[config.mk]
export PLATFORM = ihp-sg13g2
export DESIGN_NAME = io_pwm_gen
export DESIGN_NICKNAME = d
export VERILOG_FILES = /design/src/rtl/io_pwm_gen.sv
export SDC_FILE = /design/constraint.sdc
export NUM_CORES = 1
export LEC_CHECK = 0
export BUFFER_PORTS_ARGS = -buffer_cell sg13g2_buf_2
export CAP_MARGIN = 20
export CORE_ASPECT_RATIO = 0.8
export CORE_MARGIN = 30
export CORE_UTILIZATION = 40
export CTS_CLUSTER_DIAMETER = 120
export CTS_CLUSTER_SIZE = 5
export DETAILED_ROUTE_END_ITERATION = 7
export PLACE_DENSITY_LB_ADDON = 0.12
export SLEW_MARGIN = 20
export SYNTH_ARGS = -nofsm -noshare
export SYNTH_HDL_FRONTEND = slang
export SYNTH_SLANG_ARGS = --single-unit
[constraint.sdc]
create_clock -name clk -period 1.6 [get_ports clk]
set_input_delay 0.08 -clock clk [delete_from_list [all_inputs] [get_ports clk]]
set_output_delay 0.08 -clock clk [all_outputs]
set_load 0.02 [all_outputs]
[src/rtl/io_pwm_gen.sv]
// Multi-channel PWM generator: shared prescaler and period counter, per-channel
// shadowed duty compare, with duty values reloaded only at period wrap.

module io_pwm_ch #(
  parameter int DUTY_W = 8
) (
  input  logic              clk,
  input  logic              nrst,
  input  logic              en,
  input  logic              load,
  input  logic [DUTY_W-1:0] cfg,
  input  logic [DUTY_W-1:0] per_cnt,
  input  logic              pol,
  output logic [DUTY_W-1:0] shadow,
  output logic              out
);
  // While disabled the shadow tracks cfg so a restart uses the freshest value
  always_ff @(posedge clk or negedge nrst) begin
    if (!nrst) begin
      shadow <= '0;
      out    <= 1'b0;
    end else begin
      if (!en || load) shadow <= cfg;
      out <= en ? ((per_cnt < shadow) ^ pol) : 1'b0;
    end
  end
endmodule

module io_pwm_gen #(
  parameter int NUM_CH       = 4,
  parameter int DUTY_W       = 8,
  parameter int PRESCALE_DIV = 16
) (
  input  logic                     clk,
  input  logic                     nrst,
  input  logic                     en,
  input  logic [31:0]              pwm_cfg,
  input  logic [NUM_CH-1:0]        pol,
  output logic [NUM_CH-1:0]        pwm_out,
  output logic                     period_start,
  output logic [NUM_CH*DUTY_W-1:0] duty_active
);
  localparam int PW = (PRESCALE_DIV > 1) ? $clog2(PRESCALE_DIV) : 1;

  logic [PW-1:0]                   pre_cnt;
  logic [DUTY_W-1:0]               per_cnt;
  logic                            tick, wrap;
  logic [NUM_CH-1:0][DUTY_W-1:0]   cfg_f;
  logic [NUM_CH-1:0][DUTY_W-1:0]   shadow;

  assign tick  = (pre_cnt == PW'(PRESCALE_DIV - 1));
  assign wrap  = tick && (per_cnt == '1);
  assign cfg_f = pwm_cfg[NUM_CH*DUTY_W-1:0];

  always_ff @(posedge clk or negedge nrst) begin
    if (!nrst) begin
      pre_cnt      <= '0;
      per_cnt      <= '0;
      period_start <= 1'b0;
    end else if (!en) begin
      pre_cnt      <= '0;
      per_cnt      <= '0;
      period_start <= 1'b0;
    end else begin
      if (tick) begin
        pre_cnt <= '0;
        per_cnt <= per_cnt + 1'b1;
      end else begin
        pre_cnt <= pre_cnt + 1'b1;
      end
      period_start <= wrap;
    end
  end

  for (genvar i = 0; i < NUM_CH; i++) begin : g_ch
    io_pwm_ch #(.DUTY_W(DUTY_W)) u_ch (
      .clk    (clk),
      .nrst   (nrst),
      .en     (en),
      .load   (wrap),
      .cfg    (cfg_f[i]),
      .per_cnt(per_cnt),
      .pol    (pol[i]),
      .shadow (shadow[i]),
      .out    (pwm_out[i])
    );
  end

  assign duty_active = shadow;
endmodule

[ihp-sg13g2_excerpts/config.mk]
# From ihp-sg13g2/config.mk (excerpt)
# The design's config.mk overrides what is set with ?=.
export DONT_USE_CELLS += \
sg13g2_lgcp_1 \
sg13g2_sighold \
sg13g2_slgcp_1 \
sg13g2_dfrbp_2
export IO_PLACER_V ?= Metal2
export IO_PLACER_H ?= Metal3
export MIN_ROUTING_LAYER    ?= Metal2
export MAX_ROUTING_LAYER    ?= Metal5
[ihp-sg13g2_excerpts/tech.lef]
# From ihp-sg13g2/lef/sg13g2_tech.lef (excerpt)
LAYER Metal1
  TYPE ROUTING ;
  DIRECTION HORIZONTAL ;
  PITCH 0.42 ;
  WIDTH 0.16 ;
END Metal1
LAYER Metal2
  TYPE ROUTING ;
  DIRECTION VERTICAL ;
  PITCH 0.48 ;
  WIDTH 0.20 ;
END Metal2
LAYER Metal3
  TYPE ROUTING ;
  DIRECTION HORIZONTAL ;
  PITCH 0.42 ;
  WIDTH 0.20 ;
END Metal3
LAYER Metal4
  TYPE ROUTING ;
  DIRECTION VERTICAL ;
  PITCH 0.48 ;
  WIDTH 0.20 ;
END Metal4
LAYER Metal5
  TYPE ROUTING ;
  DIRECTION HORIZONTAL ;
  PITCH 0.42 ;
  WIDTH 0.20 ;
END Metal5
# From ihp-sg13g2/lef/sg13g2_stdcell.lef (excerpt)
SITE CoreSite
  CLASS CORE ;
  SIZE 0.48 BY 3.78 ;
END CoreSite
[ihp-sg13g2_excerpts/setRC.tcl]
# From ihp-sg13g2/setRC.tcl (excerpt)
# kohm/um and pF/um, for estimates until the routed wires are extracted.
set_layer_rc -layer Metal2 -resistance 2.53519E-03 -capacitance 1.69121E-04
set_layer_rc -layer Metal3 -resistance 1.54329E-03 -capacitance 1.82832E-04
set_layer_rc -layer Metal4 -resistance 6.31424E-04 -capacitance 1.66454E-04
set_layer_rc -layer Metal5 -resistance 6.84051E-04 -capacitance 8.57431E-05
set_wire_rc -signal -resistance 2.07259E-03 -capacitance 1.73072E-04
set_wire_rc -clock -resistance 2.48603E-03 -capacitance 1.44812E-04
[ihp-sg13g2_excerpts/cells.lib]
/* An excerpt, not the whole library; the values are those that the flow read. It holds, for a
   selection of cell families, the type with the most total area after synthesis of the first run.
   It also covers part of the worst setup path after layout of the first run. Delay tables are given
   for some arcs of that path, cut to the rows and columns near its slews and loads. Where several
   tables fit an arc's edges, the slowest sets its delay; tables that set no delay on this path are
   left out. The other tables are samples, cut to their first index points. Other cells, attributes
   and tables are omitted. */
/* ihp-sg13g2/lib/sg13g2_stdcell_typ_1p20V_25C.lib */
library (sg13g2_stdcell_typ_1p20V_25C) {
  delay_model : table_lookup;
  capacitive_load_unit (1,pf);
  leakage_power_unit : "1pW";
  time_unit : "1ns";
  voltage_unit : "1V";
  nom_temperature : 25;
  nom_voltage : 1.2;
  operating_conditions (sg13g2_stdcell_typ_1p20V_25C) {
    process : 1;
    temperature : 25;
    voltage : 1.2;
  }
  power_lut_template (POWER_7x7ds1) {
    variable_1 : input_transition_time;
    variable_2 : total_output_net_capacitance;
  }
  lu_table_template (TIMING_DELAY_7x7ds1) {
    variable_1 : input_net_transition;
    variable_2 : total_output_net_capacitance;
  }
  power_lut_template (passive_POWER_7x1ds1) {
    variable_1 : input_transition_time;
  }
  cell (sg13g2_a21o_2) {
    area : 14.5152;
    pin (X) {
      direction : "output";
      function : "((A1*A2)+B1)";
      timing () {
        related_pin : "A1";
        timing_sense : positive_unate;
        timing_type : combinational;
        when : "!B1";
        cell_rise (TIMING_DELAY_7x7ds1) {
          index_1 ("0.0186, 0.0966");
          index_2 ("0.0468, 0.078");
          values ( \
            "0.163742, 0.207895", \
            "0.201969, 0.246074" \
          );
        }
      }
    }
    pin (A1) {
      direction : "input";
      capacitance : 0.00289873;
      rise_capacitance : 0.00286464;
      fall_capacitance : 0.00293283;
    }
    pin (A2) {
      direction : "input";
      capacitance : 0.00289238;
      rise_capacitance : 0.00291945;
      fall_capacitance : 0.00286531;
    }
    pin (B1) {
      direction : "input";
      capacitance : 0.00274853;
      rise_capacitance : 0.00279527;
      fall_capacitance : 0.00270179;
    }
  }
  cell (sg13g2_and4_1) {
    area : 14.5152;
    pin (X) {
      direction : "output";
      function : "(A*B*C*D)";
      timing () {
        related_pin : "C";
        timing_sense : positive_unate;
        timing_type : combinational;
        cell_rise (TIMING_DELAY_7x7ds1) {
          index_1 ("0.0186, 0.0966, 0.174");
          index_2 ("0.001, 0.0234, 0.039");
          values ( \
            "0.135677, 0.218892, 0.264012", \
            "0.163985, 0.247489, 0.292928", \
            "0.185561, 0.270213, 0.315775" \
          );
        }
      }
    }
    pin (A) {
      direction : "input";
      capacitance : 0.00236977;
      rise_capacitance : 0.0023564;
      fall_capacitance : 0.00238314;
    }
    pin (B) {
      direction : "input";
      capacitance : 0.00249579;
      rise_capacitance : 0.00253026;
      fall_capacitance : 0.00246131;
    }
    pin (C) {
      direction : "input";
      capacitance : 0.00249119;
      rise_capacitance : 0.00253497;
      fall_capacitance : 0.00244741;
    }
    pin (D) {
      direction : "input";
      capacitance : 0.00249915;
      rise_capacitance : 0.00255237;
      fall_capacitance : 0.00244592;
    }
  }
  cell (sg13g2_buf_1) {
    area : 7.2576;
    pin (X) {
      direction : "output";
      function : "A";
      timing () {
        related_pin : "A";
        timing_sense : positive_unate;
        timing_type : combinational;
        cell_rise (TIMING_DELAY_7x7ds1) {
          index_1 ("0.0966, 0.174, 0.3294");
          index_2 ("0.039, 0.0648");
          values ( \
            "0.192875, 0.26469", \
            "0.214343, 0.286279", \
            "0.246186, 0.317797" \
          );
        }
      }
    }
    pin (A) {
      direction : "input";
      capacitance : 0.00226339;
      rise_capacitance : 0.00229273;
      fall_capacitance : 0.00223405;
    }
  }
  cell (sg13g2_dfrbpq_1) {
    area : 48.9888;
    cell_leakage_power : 510.516;
    pin (Q) {
      direction : "output";
      function : "IQ";
      timing () {
        related_pin : "CLK";
        timing_sense : non_unate;
        timing_type : rising_edge;
        cell_rise (TIMING_DELAY_7x7ds1) {
          index_1 ("0.0186, 0.0966, 0.174");
          index_2 ("0.0234, 0.039");
          values ( \
            "0.221556, 0.264872", \
            "0.259702, 0.303134", \
            "0.28525, 0.328671" \
          );
        }
      }
    }
    pin (CLK) {
      direction : "input";
      capacitance : 0.00276968;
      rise_capacitance : 0.00296935;
      fall_capacitance : 0.00253673;
      internal_power () {
        rise_power (passive_POWER_7x1ds1) {
          index_1 ("0.0186, 0.0966, 0.174");
          values ( \
            "0.0110468, 0.0106605, 0.0106869" \
          );
        }
      }
    }
    pin (D) {
      direction : "input";
      capacitance : 0.00141962;
      rise_capacitance : 0.00140953;
      fall_capacitance : 0.00142972;
    }
    pin (RESET_B) {
      direction : "input";
      capacitance : 0.00508666;
      rise_capacitance : 0.00509659;
      fall_capacitance : 0.00507838;
    }
    ff (IQ,IQN) {
      clear : "RESET_B'";
      clocked_on : "CLK";
      next_state : "D";
    }
  }
  cell (sg13g2_mux2_1) {
    area : 18.144;
    cell_leakage_power : 246.339;
    pin (X) {
      direction : "output";
      function : "(!S*A0)+(S*A1)";
      timing () {
        related_pin : "S";
        timing_sense : negative_unate;
        timing_type : combinational;
        when : "(A0 * !A1)";
        cell_fall (TIMING_DELAY_7x7ds1) {
          index_1 ("0.174, 0.3294");
          index_2 ("0.001, 0.0234, 0.039");
          values ( \
            "0.193266, 0.259153, 0.295551", \
            "0.223782, 0.289763, 0.326061" \
          );
        }
      }
      internal_power () {
        related_pin : "S";
        rise_power (POWER_7x7ds1) {
          index_1 ("0.0186, 0.0966");
          index_2 ("0.001, 0.0234, 0.039");
          values ( \
            "0.00907677, 0.00945737, 0.00948487", \
            "0.00898543, 0.00934673, 0.00940513" \
          );
        }
      }
    }
    pin (A0) {
      direction : "input";
      capacitance : 0.00278055;
      rise_capacitance : 0.00282301;
      fall_capacitance : 0.00273808;
    }
    pin (A1) {
      direction : "input";
      capacitance : 0.00288461;
      rise_capacitance : 0.0029269;
      fall_capacitance : 0.00284232;
    }
    pin (S) {
      direction : "input";
      capacitance : 0.00505031;
      rise_capacitance : 0.00509659;
      fall_capacitance : 0.00500403;
    }
  }
  cell (sg13g2_nand2b_1) {
    area : 9.072;
    cell_leakage_power : 128.618;
    pin (Y) {
      direction : "output";
      function : "!(!A_N*B)";
    }
    pin (A_N) {
      direction : "input";
      capacitance : 0.00224218;
      rise_capacitance : 0.0022721;
      fall_capacitance : 0.00221226;
    }
    pin (B) {
      direction : "input";
      capacitance : 0.00302537;
      rise_capacitance : 0.00314371;
      fall_capacitance : 0.00290704;
    }
  }
}
[Word-level counts from Yosys, hierarchy flattened]
Index checks and enable logic that the tools add are counted.
Storage, ports and cells
  bits in registers: 49
  output and inout port bits: 37
Cells by class
  reduce and logical (&&, ||, !) cells: 3
  multiplexer cells: 9
  bitwise logic cells: 4
  eq/ne operators: 3
  add/sub/neg operators: 2
  magnitude comparators: 4
Operators by type and width (count)
  $lt 8x8->1: 4
  $mux 8: 2
  $add 8x1->8 const B: 1
  $eq 8x8->1 const B: 1
  $mux 4: 2
  $mux 1: 5
  $add 4x1->4 const B: 1
  $eq 4x4->1 const B: 1
  $xor 1x1->1: 4
  $ne 2x1->1 const B: 1
  $logic_and 1x1->1: 1
  $logic_not 1->1: 1
  $logic_or 1x1->1: 1

[Longest topological paths before layout]
Gate-level depths: netlist of the first run.
  word-level depth: 3
  gate-level depth with buffers: 7
  mapped depth without buffers: 5

[By module]
A second synthesis of the first run with hierarchy kept.
Second synthesis, totals
  cells, all modules: 274
  area total of the unflattened synthesis: 4557.0 um^2
Modules (own cells, without submodules)
  io_pwm_ch: times used 4, cells an instance 53, area each 854.4 um^2
  io_pwm_gen: times used 1, cells an instance 62, area each 1139.4 um^2

[Worst setup path before layout of the first run]
OpenSTA, ideal clock, no wires.
  kind: reg-to-reg
  start point: reg pre_cnt[0]
  end point: reg g_ch[0].u_ch.shadow[3]
  arrival time: 1057 ps
  buffers on the path: 3
  slack: 421 ps
  stages on the path, launching flop included: 8
  library setup time: 122 ps
  path through: dfrbpq_1 and4_1 and4_1 buf_8 a21o_2 buf_8 buf_16 mux2_1
On the way
  longest elaborated chain between the ends: 3
Ends and longest elaborated chain
  start, declared: line 45  | logic [PW-1:0] pre_cnt;
  start signal, assigned: line 69  | pre_cnt <= pre_cnt + 1'b1;
  $eq 4x4->1: line 51  | assign tick = (pre_cnt == PW'(PRESCALE_DIV - 1));
  $logic_and 1x1->1: line 52  | assign wrap = tick && (per_cnt == '1);
  $logic_or 1x1->1: line 23  | if (!en || load) shadow <= cfg;
  end signal, assigned: line 23
  end, declared: line 14  | output logic [DUTY_W-1:0] shadow,
Every way passes these cells.
A chain may end at the register's enable or synchronous reset.

[Worst setup path in the final report of the first run]
  start point: reg pre_cnt[0]
  end point: reg g_ch[2].u_ch.shadow[6]
On the way
  longest elaborated chain between the ends: 3
Ends and longest elaborated chain (line)
  $eq 4x4->1: 51
  $logic_and 1x1->1: 52
  $logic_or 1x1->1: 23
  end signal, assigned: 23
  end, declared: 14
Every way passes these cells.

[Use of the excerpt's cells after synthesis of the first run]
Instances and area
  dfrbpq_1: count 49, area 2400.5 um^2
  mux2_1: count 36, area 653.2 um^2
  nand2b_1: count 32, area 290.3 um^2
  buf_1: count 10, area 72.6 um^2
  and4_1: count 3, area 43.5 um^2
  a21o_2: count 1, area 14.5 um^2
  types not in the excerpt (15): count 101, area 1106.8 um^2
  all cells: count 232, area 4581.4 um^2

[Cell delays on the worst setup path of the routed design of the first run]
With extracted wires. A load is pins plus wire; the timer also models wire resistance, so a delay can differ from the table's value at that load.
Start of the path
  kind: reg-to-reg
  clock arrival at the launching flip-flop: 0.2293 ns
Arcs
  dfrbpq_1: arc CLK->Q, transitions rise->rise, input wire delay 0.0000 ns, input transition 0.0473 ns, load 0.0240 pF, arc delay 0.2370 ns
  and4_1: arc B->X, transitions rise->rise, input wire delay 0.0002 ns, input transition 0.1033 ns, load 0.0127 pF, arc delay 0.2026 ns
  and4_1: arc C->X, transitions rise->rise, input wire delay 0.0001 ns, input transition 0.0745 ns, load 0.0076 pF, arc delay 0.1804 ns
  a21o_2: arc A1->X, transitions rise->rise, input wire delay 0.0001 ns, input transition 0.0560 ns, load 0.0567 pF, arc delay 0.1957 ns
  buf_1: arc A->X, transitions rise->rise, input wire delay 0.0009 ns, input transition 0.1250 ns, load 0.0485 pF, arc delay 0.2268 ns
  mux2_1: arc S->X, transitions rise->fall, input wire delay 0.0007 ns, input transition 0.2022 ns, load 0.0037 pF, arc delay 0.2068 ns
At the end point
  arrival time: 1.4805 ns
  data required time: 1.7145 ns
  slack: 0.2340 ns

==> results of run 1 <==
-- sequential cells by signal, summed over array words and instances (netlist names) --
signal	cells
per_cnt	8
g_ch.u_ch.out	4
g_ch.u_ch.shadow	32
pre_cnt	4
period_start	1
-- repair_timing --
action                    in CTS  in global routing
setup buffers                  0                  0
hold endpoints to repair       0                  2
hold buffers                   0                  2
-- cell families after synthesis --
logic type      share of synthesized area
compound gates                    0.06337
simple gates                       0.1758
mux                                0.1426
flops                              0.5240
xor+xnor                          0.03485
buf+inv                           0.05941
-- layer usage --
layer,routed length (um),part of all wire,vias to the layer above,GRT usage
Metal5,0,0,-,0
Metal4,68,0.0073,0,0
Metal3,4793,0.51,12,0.08556
Metal2,4451,0.48,758,0.09601
Metal1,-,-,1027,-
-- stage by stage --
stage / instance area (sq um) / instances / power, uW
after floorplan: 4581 / 232 / 1973
after global placement: 5176 / 315 / 2106
after detailed placement: 5176 / 315 / 2108
after CTS: 5345 / 331 / 2592
after global routing: 5378 / 333 / 2663
final: 5378 / 333 / 2564
-- report_power, final --
part           switching [uW]  internal, uW
clock                     263           220
sequential               51.9          1730
combinational             143           153
-- worst max path at each step --
stage,startpoint,end,slack [ns],cells after the start
after floorplan,pre_cnt[0],g_ch[0].u_ch.shadow[3],0.42,7
after global placement,pre_cnt[0],g_ch[2].u_ch.shadow[7],0.28,5
after detailed placement,pre_cnt[0],g_ch[2].u_ch.shadow[7],0.25,5
after CTS,pre_cnt[0],g_ch[2].u_ch.shadow[6],0.22,5
after global routing,pre_cnt[0],g_ch[2].u_ch.shadow[6],0.15,5
final,pre_cnt[0],g_ch[2].u_ch.shadow[6],0.23,5
-- cells in the final DEF, fill, tap and decap left out --
cell / n
sg13g2_and4_1: 3
sg13g2_a221oi_1: 4
sg13g2_and2_1: 6
sg13g2_xor2_1: 4
sg13g2_nand2_1: 3
sg13g2_dfrbpq_1: 49
sg13g2_nand4_1: 5
sg13g2_xnor2_1: 7
sg13g2_buf_4: 9
sg13g2_o21ai_1: 16
sg13g2_inv_1: 10
sg13g2_buf_1: 21
sg13g2_nand2b_1: 32
sg13g2_and3_1: 2
sg13g2_nand3_1: 2
sg13g2_dlygate4sd3_1: 2
sg13g2_a21oi_1: 8
sg13g2_mux2_1: 36
sg13g2_nor2_1: 16
sg13g2_a21o_2: 1
sg13g2_nor2b_1: 20
sg13g2_buf_2: 77
-- cell type report --
class | count | area [sq um]
clock buffers | 9 | 130.6
flip-flops and latches | 49 | 2400
fillers | 678 | 5871
multi-input cells | 165 | 1909
repair buffers | 100 | 883.6
inverters | 3 | 16.33
clock inverters | 7 | 38.10
==> impl_metrics.yaml, run 1 <==
cts:
  clock_tree_from_tritoncts: "built"
  clk-insertion-delay-late_ns: 0.23
  cts-buffers-inserted: 9
  cts.reportedPaths.clkPinSlew_ns: 0.05
  number_of_h_tree_branching_levels: 3
  post_cts_resized: 0
  tritoncts_num_sinks: 49
  buffer_levels_on_the_longest_clock_path: 2
  clock-root-buffer: "sg13g2_buf_4"
floorplanning:
  rows: 25
  die_w_um: 179.7
  initial_core_util: 0.4073
  n_tap_cell: 0
  ioPinCount: 76
  design.core.area_sq_mm: 0.01125
  die_height_um: 155.7
  die-area_sq_mm: 0.02798
global_routing:
  grt_max_degree: 9
  antenna_found_initial: 0
  grt_util_all_layers: 0.04523
  grt_pass1_vias: 1971
  grt_pass1_wl_um: 13590
  grt.overflow.total: 0
worst_setup_path:
  critPathArrivalTime_ns: 1.48
  worstPathBufferInverterCount: 1
  worst-path-max-fanout: 8
  worstSetupPathType: "reg -> reg"
  cp-start-kind: "flip-flop"
  timing.critical_path.cells: "and4_1 -> and4_1 -> a21o_2 -> buf_1 -> mux2_1"
  worstReg2RegEnd: "g_ch[2].u_ch.shadow[6]"
  regToRegStartpoint: "pre_cnt[0]"
  critical_path.endpoint_type: "flip-flop"
  cp_top_delay_family: "simple AND/OR/NAND/NOR gates"
  worstPathRequired_ns: 1.71
  crit_path_frequent_cell: "sg13g2_and4_1"
  worst_path_max_delay_cell: "sg13g2_dfrbpq_1"
  rr_worst_depth: 5
  ff2ff_setup_slack_ns: 0.23
  timing.critical_path.slowest_cell_delay_ns: 0.24
final_layout:
  drive_above_1_share: 0.2613
  area.growth.synth_to_final_pct: 17.39
  final_core_utilization: 0.4781
  antenna-diode-count: 0
  nNetsFinal: 367
routing:
  drt_wl_total_um: 9312
  number_of_nets_still_failing_antenna_checks_after_routing: 0
  drt-wirelength-per-cell_um: 27.96
  number_of_design_rule_violations_left_by_the_first_detailed_router_iteration: 53
  avgViaCountPerCell: 5.396
  drc_errors: 0
  firstDrtPassIters: 4
  via_count: 1797
power_and_ir_drop:
  leakage_power_uw: 0.3918
  largest_voltage_drop_on_the_vdd_net_mv: 6.927
  power_dens_cells_mw_per_mm2: 476.9
placed_design:
  gp_routability_congestion: 0.5296
  placement.setup.worst_slack_ns: 0.2497
  detailed_place_hpwl_um: 7628
  place.port_buffers: 75
logic_synthesis:
  post-synth-top-area-fraction: 0.5240
  synth.yosys.seq_area_share: 0.5240
  netlist_instances: 232
  post_synth_instance_area_sq_mm: 0.004581
  post_synth.cell_area_avg_sq_um: 19.75
  synth.top_cells.by_count: "sg13g2_dfrbpq_1 (49), sg13g2_mux2_1 (36), sg13g2_nand2b_1 (32)"
  synthTopCellsByArea: "sg13g2_dfrbpq_1 (52%), sg13g2_mux2_1 (14%), sg13g2_nand2b_1 (6.3%)"
  synth_warnings: 1
  postSynthNetCount: 271
  synth_flop_cell: "sg13g2_dfrbpq_1"
  yosys.area.top_type: "sg13g2_dfrbpq_1"
  synthDistinctLibCells: 21
  post-synth-top-count-cell: "sg13g2_dfrbpq_1"
  synth.ff_latch_count: 49
sta:
  slew_headroom: 0.8935
  final_critical_path_setup_slack_ns: 0.2340
  finish_stage_setup_viols: 0
  hold_slack_ns: 0.03494
  report.final.slew_viol_count: 0
  finalHoldViolCount: 0
  worst_clock_skew_ns: 0.009263
  fin_tns_setup_ns: 0
  post_route_clock_period_utilization: 0.8538
  min_period_ns: 1.366
  maxClockFrequency_ghz: 0.7320
  drv_fanout: 0
  worst_slew_pin_slew_ns: 0.2670
  grt_setup_unrepaired: "no"
min_path:
  holdPathStages: 2
  worst_hold_endpoint: "g_ch[2].u_ch.shadow[1]"
  worst_min_path_class: "in -> reg"
  hold_path_startpoint: "pwm_cfg[17]"
status:
  outcome: "finished clean"
flow_run:
  max_cap_violations: 0
No activity file was read; power rests on OpenSTA's default activity.
==> run 2, diff against run 1 <==
--- a/config.mk
+++ b/config.mk
@@ -7,7 +7,6 @@
 export LEC_CHECK = 0
 export BUFFER_PORTS_ARGS = -buffer_cell sg13g2_buf_2
 export CAP_MARGIN = 20
-export CORE_ASPECT_RATIO = 0.8
 export CORE_MARGIN = 30
 export CORE_UTILIZATION = 40
 export CTS_CLUSTER_DIAMETER = 120
@@ -18,3 +17,4 @@
 export SYNTH_ARGS = -nofsm -noshare
 export SYNTH_HDL_FRONTEND = slang
 export SYNTH_SLANG_ARGS = --single-unit
+export TNS_END_PERCENT = 30
==> run 2 against run 1 <==
Effect of this change:
- register-to-register slack about the same
- global-route usage about the same
- maximum frequency decreased by 0.22%
- first-iteration DRC count increased by 15%
- wire length increased by 0.25%
- hold slack got worse by 0.0038 ns
- cell area decreased by 0.47%
- critical endpoint is now g_ch[2].u_ch.shadow[1]
- largest power group unchanged
- highest routed layer unchanged
==> impl_metrics.yaml, run 2 (synthesized netlist as in run 1, its figures left out) <==
status:
  outcome: "finished clean"
cts:
  cts-buffers-inserted: 9
  clk-insertion-delay-late_ns: 0.23
  cts_setup_buffers: 0
  clock_tree_from_tritoncts: "built"
  clock-root-buffer: "sg13g2_buf_4"
  post_cts_hold_buffer_count: 0
  cts.reportedPaths.clkPinSlew_ns: 0.05
  tritoncts_num_sinks: 49
  number_of_h_tree_branching_levels: 3
  post_cts_resized: 0
  buffer_levels_on_the_longest_clock_path: 2
sta:
  post_route_clock_period_utilization: 0.8557
  drv_fanout: 0
  slew_headroom: 0.9055
  maxClockFrequency_ghz: 0.7304
  finalHoldViolCount: 0
  min_period_ns: 1.369
  hold_slack_ns: 0.03115
  finish_stage_setup_viols: 0
  worst_slew_pin_slew_ns: 0.2369
  worst_clock_skew_ns: 0.007637
  fin_tns_setup_ns: 0
  final_critical_path_setup_slack_ns: 0.2310
  grt_setup_unrepaired: "no"
  report.final.slew_viol_count: 0
global_routing:
  grt_util_all_layers: 0.04554
  grt_pass1_vias: 2016
  grt.overflow.total: 0
  antenna_found_initial: 0
  grt_pass1_wl_um: 13950
  grt_max_degree: 9
worst_setup_path:
  timing.critical_path.cells: "and4_1 -> and4_1 -> a21o_2 -> buf_1 -> mux2_1"
  crit_start: "pre_cnt[0]"
  critical_path.endpoint_type: "flip-flop"
  worstPathBufferInverterCount: 1
  worstSetupPathType: "reg -> reg"
  cp-start-kind: "flip-flop"
  worst-path-max-fanout: 8
  worstPathRequired_ns: 1.72
  regToRegStartpoint: "pre_cnt[0]"
  critPathArrivalTime_ns: 1.49
  cp_top_delay_family: "simple AND/OR/NAND/NOR gates"
  worst_path_max_delay_cell: "sg13g2_buf_1"
  crit_path_frequent_cell: "sg13g2_and4_1"
  timing.critical_path.slowest_cell_delay_ns: 0.24
power_and_ir_drop:
  net_switching_uw: 464.6
  largest_voltage_drop_on_the_vdd_net_mv: 3.772
  combinationalPowerShare: 0.114
  power_dens_cells_mw_per_mm2: 480.0
  power.total_uw: 2569
  sw_frac_of_total: 0.1808
  p_int_uw: 2104
  leakage_power_uw: 0.3938
  share_seq_of_total_power: 0.694
  power.clock.fraction: 0.191
final_layout:
  largest_register_ffs: 32
  area.growth.synth_to_final_pct: 16.83
  biggest_regs: "g_ch.u_ch.shadow (32), per_cnt (8)"
  nNetsFinal: 364
  most-common-layout-cells: "sg13g2_buf_2 (76), sg13g2_dfrbpq_1 (49), sg13g2_mux2_1 (36)"
  registers.top_by_ff_count: "g_ch.u_ch.shadow"
  layout.filler_cells: 683
  antenna-diode-count: 0
  drive_above_1_share: 0.2636
  final_cells: 330
  most_common_cell_after_layout_fill_and_taps_aside: "sg13g2_buf_2"
placed_design:
  numPlacedInstances: 314
  placement.setup.worst_slack_ns: 0.1984
  place.port_buffers: 75
  detailed_place_hpwl_um: 7702
  gp_routability_congestion: 0.5295
routing:
  avgViaCountPerCell: 5.461
  drt-wirelength-per-cell_um: 28.29
  via_count: 1802
  metal4_length_um: 80
  routed-wl-metal3_um: 4770
  firstDrtPassIters: 4
  metal2_length_um: 4484
  drc_errors: 0
  number_of_design_rule_violations_left_by_the_first_detailed_router_iteration: 61
  drt_wl_total_um: 9335
  number_of_nets_still_failing_antenna_checks_after_routing: 0
floorplanning:
  design.core.area_sq_mm: 0.01128
  ioPinCount: 76
  die_height_um: 167.0
  die_w_um: 167.0
  n_tap_cell: 0
  initial_core_util: 0.4062
  die-area_sq_mm: 0.02790
  rows: 28
min_path:
  hold_path_startpoint: "pwm_cfg[5]"
  worst_min_path_class: "in -> reg"
flow_run:
  max_cap_violations: 0
[run 2: final timing paths]
path | to | slack (ns) | depth (start not counted)
max | g_ch[2].u_ch.shadow[1] | 0.23 | 5
min | g_ch[0].u_ch.shadow[5] | 0.03 | 2
max reg2reg | g_ch[2].u_ch.shadow[1] | 0.23 | 5
min reg2reg | pre_cnt[0] | 0.32 | 1
max in group asynchronous | g_ch[1].u_ch.shadow[6] | 1.02 | 3
min in group asynchronous | per_cnt[1] | 0.05 | 1
[run 2: area by class of cell]
cell class | count | area, sq um | area share
Timing Repair Buffer | 97 | 858.2 | 0.1603
Inverter | 3 | 16.33 | 0.003051
Clock inverter | 7 | 38.10 | 0.007119
Sequential cell | 49 | 2400 | 0.4485
Multi-Input combinational cell | 165 | 1909 | 0.3566
Clock buffer | 9 | 130.6 | 0.02441
[run 2: metrics by stage]
step / area [sq um] / util
after detailed placement: 5184 / 0.4596
final: 5352 / 0.4746
after floorplan: 4581 / -
after CTS: 5352 / 0.4746
after global routing: 5352 / 0.4746
after global placement: 5184 / 0.4596
[run 2: power groups by stage]
stage / logic [uW] / registers, uW / clock network, uW
2_1_floorplan: 135 / 1840 / 0
3_3_place_gp: 300 / 1810 / 0
3_5_place_dp: 303 / 1810 / 0
4_1_cts: 304 / 1790 / 510
5_1_grt: 324 / 1790 / 558
6_report: 294 / 1780 / 491
[run 2: worst register-to-register path, stage delays in order (launching register included)]
cell	delay, ns
sg13g2_dfrbpq_1	0.23
sg13g2_and4_1	0.20
sg13g2_and4_1	0.18
sg13g2_a21o_2	0.20
sg13g2_buf_1	0.25
sg13g2_mux2_1	0.21
[run 2: metal layers]
metal	global-route usage	part of all wire	vias up
Metal3	0.08184	0.51	13
Metal2	0.1022	0.48	775
Metal5	0	0	-
Metal4	0	0.0086	0
Metal1	-	-	1014
